<file path="src/rtl/booth_r4_seq_mult.sv">
// Sequential radix-4 Booth multiplier. A single recoder/adder slice accumulates one
// partial product per clock; valid/ready handshakes on both operand and result sides.
module booth_r4_seq_mult #(
   parameter int WIDTH = 16
) (
   input  logic                 clk,
   input  logic                 rst,
   input  logic                 in_valid,
   output logic                 in_ready,
   input  logic [WIDTH-1:0]     multiplicand,
   input  logic [WIDTH-1:0]     multiplier,
   input  logic                 is_signed,
   output logic                 out_valid,
   input  logic                 out_ready,
   output logic [2*WIDTH-1:0]   product,
   output logic                 busy
);

   // state | meaning
   // IDLE  | waiting for an operand pair, in_ready high
   // CALC  | one Booth digit recoded and accumulated per clock
   // DONE  | product presented, held until out_ready

   localparam int EW = WIDTH + 2;
   localparam int N  = EW / 2;
   localparam int AW = 2 * EW;
   localparam int CW = (N > 1) ? $clog2(N) : 1;

   typedef enum logic [1:0] {
      IDLE = 2'd0,
      CALC = 2'd1,
      DONE = 2'd2
   } state_t;

   state_t          state;
   state_t          state_nxt;
   logic [CW-1:0]   cnt;
   logic [EW-1:0]   y_sh;
   logic            y_prev;
   logic [AW-1:0]   m_sh;
   logic [AW-1:0]   acc;
   logic [AW-1:0]   pp_mag;
   logic [AW-1:0]   pp_sel;
   logic [AW-1:0]   sum;
   logic            neg;
   logic [2:0]      triplet;
   logic            accept;
   logic            last_iter;

   assign accept    = in_valid & in_ready;
   assign last_iter = (cnt == CW'(N - 1));

   always_ff @(posedge clk) begin
      if (rst) begin
         state <= IDLE;
      end else begin
         state <= state_nxt;
      end
   end

   always_comb begin
      state_nxt = state;
      in_ready  = 1'b0;
      out_valid = 1'b0;
      busy      = 1'b0;
      case (state)
         IDLE: begin
            in_ready = 1'b1;
            if (in_valid) state_nxt = CALC;
         end
         CALC: begin
            busy = 1'b1;
            if (last_iter) state_nxt = DONE;
         end
         DONE: begin
            busy      = 1'b1;
            out_valid = 1'b1;
            if (out_ready) state_nxt = IDLE;
         end
         default: state_nxt = IDLE;
      endcase
   end

   // m_sh already carries the 2i weight, so the digit only selects M or 2M.
   assign triplet = {y_sh[1], y_sh[0], y_prev};

   always_comb begin
      pp_mag = '0;
      neg    = 1'b0;
      case (triplet)
         3'b001, 3'b010: pp_mag = m_sh;
         3'b011:         pp_mag = m_sh << 1;
         3'b100: begin
            pp_mag = m_sh << 1;
            neg    = 1'b1;
         end
         3'b101, 3'b110: begin
            pp_mag = m_sh;
            neg    = 1'b1;
         end
         default: begin
            pp_mag = '0;
            neg    = 1'b0;
         end
      endcase
   end

   // Negation as one's complement with the +1 folded in as the adder carry-in.
   assign pp_sel = neg ? ~pp_mag : pp_mag;
   assign sum    = acc + pp_sel + {{(AW-1){1'b0}}, neg};

   always_ff @(posedge clk) begin
      if (rst) begin
         acc    <= '0;
         cnt    <= '0;
         m_sh   <= '0;
         y_sh   <= '0;
         y_prev <= 1'b0;
      end else if (accept) begin
         acc    <= '0;
         cnt    <= '0;
         y_prev <= 1'b0;
         if (is_signed) begin
            m_sh <= {{(AW-WIDTH){multiplicand[WIDTH-1]}}, multiplicand};
            y_sh <= {{(EW-WIDTH){multiplier[WIDTH-1]}}, multiplier};
         end else begin
            m_sh <= {{(AW-WIDTH){1'b0}}, multiplicand};
            y_sh <= {{(EW-WIDTH){1'b0}}, multiplier};
         end
      end else if (state == CALC) begin
         acc    <= sum;
         cnt    <= cnt + 1'b1;
         m_sh   <= m_sh << 2;
         y_sh   <= y_sh >> 2;
         y_prev <= y_sh[1];
      end
   end

   assign product = acc[2*WIDTH-1:0];

endmodule

</file>
<file path="config.mk">
export PLATFORM = asap7
export DESIGN_NAME = booth_r4_seq_mult
export DESIGN_NICKNAME = d
export VERILOG_FILES = /design/src/rtl/booth_r4_seq_mult.sv
export SDC_FILE = /design/constraint.sdc
export NUM_CORES = 1
export LEC_CHECK = 0
export BUFFER_PORTS_ARGS = -buffer_cell BUFx2_ASAP7_75t_R
export CAP_MARGIN = 20
export CORE_MARGIN = 2
export CORE_UTILIZATION = 35
export CORNER = WC
export CTS_CLUSTER_DIAMETER = 8
export DETAILED_ROUTE_END_ITERATION = 16
export GPL_ROUTABILITY_DRIVEN = 1
export GPL_TIMING_DRIVEN = 0
export HOLD_SLACK_MARGIN = 6.0
export PLACE_DENSITY = 0.53
export SLEW_MARGIN = 20
export SYNTH_ARGS = -nofsm -noshare
export SYNTH_HDL_FRONTEND = slang
export SYNTH_SLANG_ARGS = --single-unit
</file>
<file path="constraint.sdc">
# times in ps, capacitances in fF
create_clock -name clk -period 1030 [get_ports clk]
set_clock_uncertainty 15 [all_clocks]
set_input_delay 154.5 -clock clk [delete_from_list [all_inputs] [get_ports clk]]
set_output_delay 154.5 -clock clk [all_outputs]
set_load 1 [all_outputs]
</file>
; ---- After elaboration in Yosys (flattened, before gate mapping)
; Index checks and enable logic that the tools add are counted.
[classes]
reduce_logical = 8
bitwise_logic = 2
add_sub_neg = 3
mux = 16
eq_ne = 12
[ops]
columns = operator, n
row1 = $mux 36, 4
row2 = $pmux 36 s2, 1
row3 = $mux 18, 3
row4 = $add 36x1->36, 1
row5 = $add 36x36->36, 1
row6 = $not 36->36, 1
row7 = $eq 3x3->1 const B, 3
row8 = $eq 3x2->1 const B, 2
row9 = $mux 2, 3
row10 = $ne 2x2->1 const B, 3
row11 = $pmux 2 s3, 1
row12 = $reduce_or 2->1, 3
row13 = $add 4x1->4 const B, 1
row14 = $eq 4x4->1 const B, 1
row15 = $mux 1, 4
row16 = $reduce_or 4->1, 1
row17 = $eq 3x1->1 const B, 1
row18 = $reduce_and 3->1, 1
row19 = $reduce_or 3->1, 1
row20 = $eq 2x1->1 const B, 1
row21 = $eq 2x2->1 const B, 1
row22 = $logic_not 2->1, 1
row23 = $reduce_bool 2->1, 1
row24 = $and 1x1->1, 1
[totals]
regBits = 97
out_inout_bits = 35
elab_cells = 47
in_bits = 37

; ---- Longest topological paths before layout
[logic_depth]
depth_word = 7
mapped_depth = 15
ltp_nobuf = 13

; ---- Worst setup path after synthesis
; No wires, ideal clock.
[synth_timing]
path_kind = register to register
start = register y_prev
end = register acc[24]
t_required_ps = 986.4
setup_slack_ps = 247.0
arrival_ps = 739.4
n_path_buf = 2
synth_period_minus_slack_ps = 783.0
setup_time_ps = 28.6
path_stages_with_launch = 15
path_cell_list = DFFHQNx1 -> XOR2x2 -> BUFx6f -> BUFx4f -> AOI221x1 -> INVx1 -> FAx1 -> AO32x1 -> AO31x2 -> OR4x1 -> AO211x2 -> NAND3x1 -> OR4x1 -> AND5x1 -> AO31x2
[synth_between]
elab_chain_cells = 7
word_cells_on_any_way = 15
cone_classes = add/sub: 2 / eq/ne: 6 / mux: 3 / bitwise: 1 / reduce/logical: 3
[synth_rtl]
columns = element, line
row1 = from (decl), 39  ; logic y_prev;
row2 = from (signal assigned), 135  ; y_prev <= y_sh[1];
row3 = $eq 3x3->1 (tied with other cells), 90  ; case (triplet)
row4 = $reduce_or 4->1 (no source line) or $reduce_or 2->1 (tied branches), --
row5 = $pmux 36 s2, 90
row6 = $not 36->36, 109  ; assign pp_sel = neg ? ~pp_mag : pp_mag;
row7 = $mux 36, 109
row8 = $add 36x36->36, 110  ; assign sum = acc + pp_sel + {{(AW-1){1'b0}}, neg};
row9 = $add 36x1->36 (*), 110
row10 = to (signal assigned), 131  ; acc <= sum;
row11 = to (decl), 41  ; logic [AW-1:0] acc;
; Every way passes the cells marked *; elsewhere a longest branch is shown, timed or not.
; A chain may end at the register's enable or synchronous reset.

; ---- Final worst setup path
; Same ends and word-level chain as after synthesis.

==> flow_summary.toml <==
[floorplan]
die_h_microns = 23.3
die_x_microns = 23.3
start_util = 0.358
row_count = 70
die_area_sq_um = 542
coreArea_sq_um = 363
pin_count = 72

[route]
wl_per_cell_microns = 3.17
wl_microns = 4050
drt-pass1-iter-count = 4
ant_nets = 0
drt_iter0_markers = 326
drc_errors = 0
vias_per_cell = 8.64
num_vias = 11000

[yosys]
synth_ff_type = "DFFHQNx1"
synth_seq_area_share = 0.197
postSynthCellCount = 1052
synth_area_per_cell_sq_um = 0.124
syn_nets = 1090
ys_warn_count = 1
syn-cell-area_sq_um = 130
synth_seq_cells = 88
yosysUniqueCellTypes = 43
synthArstFlopShare = 0

[worst_hold_path]
worstHoldPathCells = 3
hold_class = "in -> reg"
hp-start = "multiplicand[0]"
hold_end = "m_sh[0]$_SDFFE_PP0P_"

[clock_tree]
cts_setup_buffers = 0
cts_sinks = 88
post_cts_resized = 0
ctsHoldBuffers = 0
root_buffer = "BUFx4"
numCtsBuffers = 9
clkLatencyLatePin_ps = 104
clk_pin_slew_ps = 47
cts_tree = "done"
clockBufferDepth = 2
htree_levels = 3

[worst_setup_path]
r2r_setup_slack_ps = 134
start_kind = "register"
reg2reg_to = "acc[24]$_SDFFE_PP0P_"
cp.arrival_ps = 967
cp.required_ps = 1101
critical_path_class = "reg -> reg"
cp-end-kind = "register"
reg2reg_from = "y_prev$_SDFFE_PP0P_"
ff2ff_path_depth = 14
critPathMaxFanout = 10

[placed_design]
gp_congestion = 0.601
dp_hpwl_microns = 3140
dpl-instance-area_sq_um = 139
portBuffers = 71

[sta]
hold_viol = 0
drv_slew = 0
setup_violations = 0
rsz0062_at_grt = "false"
tightest_slew_ps = 197
post-route-period-util = 0.870
period_needed_ps = 896
fmax_mhz = 1120
fin_hold_ws_ps = 66.7
setup_tns_ps = 0
max-slew-margin-rel = 0.385

[layout]
final_common_cell = "BUFx2"
fin_util = 0.389
ff_latch_area_sq_um = 25.7
multi_input_area_sq_um = 93.9
final_cell_area_sq_um = 141
fillers = 1878
finalNetCount = 1172
layout_common_cells = "144 x BUFx2, 88 x DFFHQNx1, 84 x INVx1, 79 x OR4x1, 76 x AND2x2"
n_antenna_cell = 0
drive_gt1_frac = 0.421
area_growth_pct = 8.68

[power_and_ir_drop]
power_density_mw_per_mm2 = 1710
p_leak_nw = 1840
p_clk_frac = 0.242
ir_drop_mv = 0.593
intPower_mw = 0.153
power_frac_seq = 0.380
power_frac_comb = 0.378
p_sw_frac = 0.361
p_switching_mw = 0.0873

[global_route]
first_global_vias = 9382
grt_pass1_wl_microns = 5780
grt_usage = 0.0881
grt_start_max_net_pins = 16
grt-ovfl-total = 0

[run_status]
outcome = "finished clean"

[run]
max_cap_violations = 0
## final cells by class
class,instances,area share
Buffer,85,0.0474
Multi-Input combinational cell,793,0.664
Inverter,86,0.0268
Sequential cell,88,0.182
Tap cell,140,0.0289
Clock buffer,12,0.0116
Clock inverter,4,0.00278
Timing Repair Buffer,71,0.0366
## Yosys cell counts (2+ instances only)
| cell type | n | area share |
|---|---|---|
| AO211x2 | 6 | 0.011 |
| BUFx6f | 4 | 0.0045 |
| AO32x1 | 28 | 0.025 |
| INVx1 | 84 | 0.028 |
| OA31x2 | 15 | 0.025 |
| DFFHQNx1 | 88 | 0.20 |
| AOI211x1 | 24 | 0.032 |
| MAJx2 | 21 | 0.021 |
| AND4x1 | 57 | 0.045 |
| OR5x1 | 5 | 0.0045 |
| BUFx2 | 72 | 0.040 |
| NAND3x1 | 8 | 0.0099 |
| OA21x2 | 47 | 0.037 |
| OR3x1 | 53 | 0.036 |
| OA211x2 | 16 | 0.014 |
| OA221x2 | 3 | 0.0054 |
| OR2x2 | 17 | 0.011 |
| BUFx3 | 6 | 0.0040 |
| OAI21x1 | 22 | 0.020 |
| AND3x1 | 53 | 0.036 |
| AND2x2 | 76 | 0.051 |
| XOR2x2 | 34 | 0.042 |
| AOI221x1 | 5 | 0.0078 |
| NAND2x1 | 41 | 0.028 |
| XNOR2x2 | 28 | 0.035 |
| AOI21x1 | 17 | 0.015 |
| AOI22x1 | 3 | 0.0034 |
| OAI22x1 | 2 | 0.0022 |
| INVx2 | 2 | 0.00090 |
| NOR2x1 | 16 | 0.011 |
| OR4x1 | 79 | 0.062 |
| NOR3x1 | 3 | 0.0037 |
| AO22x1 | 8 | 0.0081 |
| BUFx4f | 3 | 0.0027 |
| AO31x2 | 39 | 0.070 |
| AO221x1 | 6 | 0.0067 |
| AO21x1 | 55 | 0.037 |
## stage by stage
stage | std cells | power, mW | worst slack (ps)
2_1_floorplan | 1052 | 0.169 | 247
3_3_place_gp | 1263 | 0.186 | 147
3_5_place_dp | 1263 | 0.186 | 151
4_1_cts | 1279 | 0.242 | 143
5_1_grt | 1279 | 0.250 | 116
6_report | 1279 | 0.242 | 134
## layer usage
| metal | wire, microns | global-route usage |
|---|---|---|
| M4 | 407 | 0.0271 |
| M5 | 65 | 0.0158 |
| M7 | 0 | 0 |
| M6 | 0 | 0 |
| M3 | 1880 | 0.171 |
| M2 | 1690 | 0.213 |
## cell families (layout without fill, tap and decap cells)
group / Yosys count / after routing / synth area share
fa+ha+maj: 22 / 22 / 0.0228
buf+inv: 171 / 258 / 0.0807
compound gates: 299 / 299 / 0.324
xor+xnor: 63 / 63 / 0.0778
simple gates: 409 / 409 / 0.298
flops: 88 / 88 / 0.197
## power groups by stage
stage	combinational, mW	sequential (mW)	clock [mW]
finish	0.0914	0.0920	0.0586
global route	0.0952	0.0924	0.0623
CTS	0.0909	0.0919	0.0596
detailed placement	0.0907	0.0954	0
global placement	0.0905	0.0953	0
floorplan	0.0750	0.0942	0
## sequential cells by signal (all words and copies together), names as in the netlist
signal	count
y_sh	17
y_prev	1
m_sh	32
cnt	4
acc	32
state	2
## worst max path at each step
stage / startpoint / endpoint / slack (ps) / cells past startpoint
2_1_floorplan: y_prev$_SDFFE_PP0P_ / acc[24]$_SDFFE_PP0P_ / 247 / 14
3_3_place_gp: y_prev$_SDFFE_PP0P_ / acc[24]$_SDFFE_PP0P_ / 147 / 14
3_5_place_dp: y_prev$_SDFFE_PP0P_ / acc[24]$_SDFFE_PP0P_ / 151 / 14
4_1_cts: y_prev$_SDFFE_PP0P_ / acc[24]$_SDFFE_PP0P_ / 143 / 14
5_1_grt: y_prev$_SDFFE_PP0P_ / acc[24]$_SDFFE_PP0P_ / 116 / 14
6_report: y_prev$_SDFFE_PP0P_ / acc[24]$_SDFFE_PP0P_ / 134 / 14
## critical path, cell delays in order (launching register included)
cell and delay, ps:
DFFHQNx1 115, XOR2x2 85, BUFx6f 45, BUFx4f 49, AOI221x1 50, INVx1 38
FAx1 50, AO32x1 63, AO31x2 37, OR4x1 80, AO211x2 47, NAND3x1 51
OR4x1 42, AND5x1 63, AO31x2 38
Note: power is estimated with default switching activity, not from simulation.
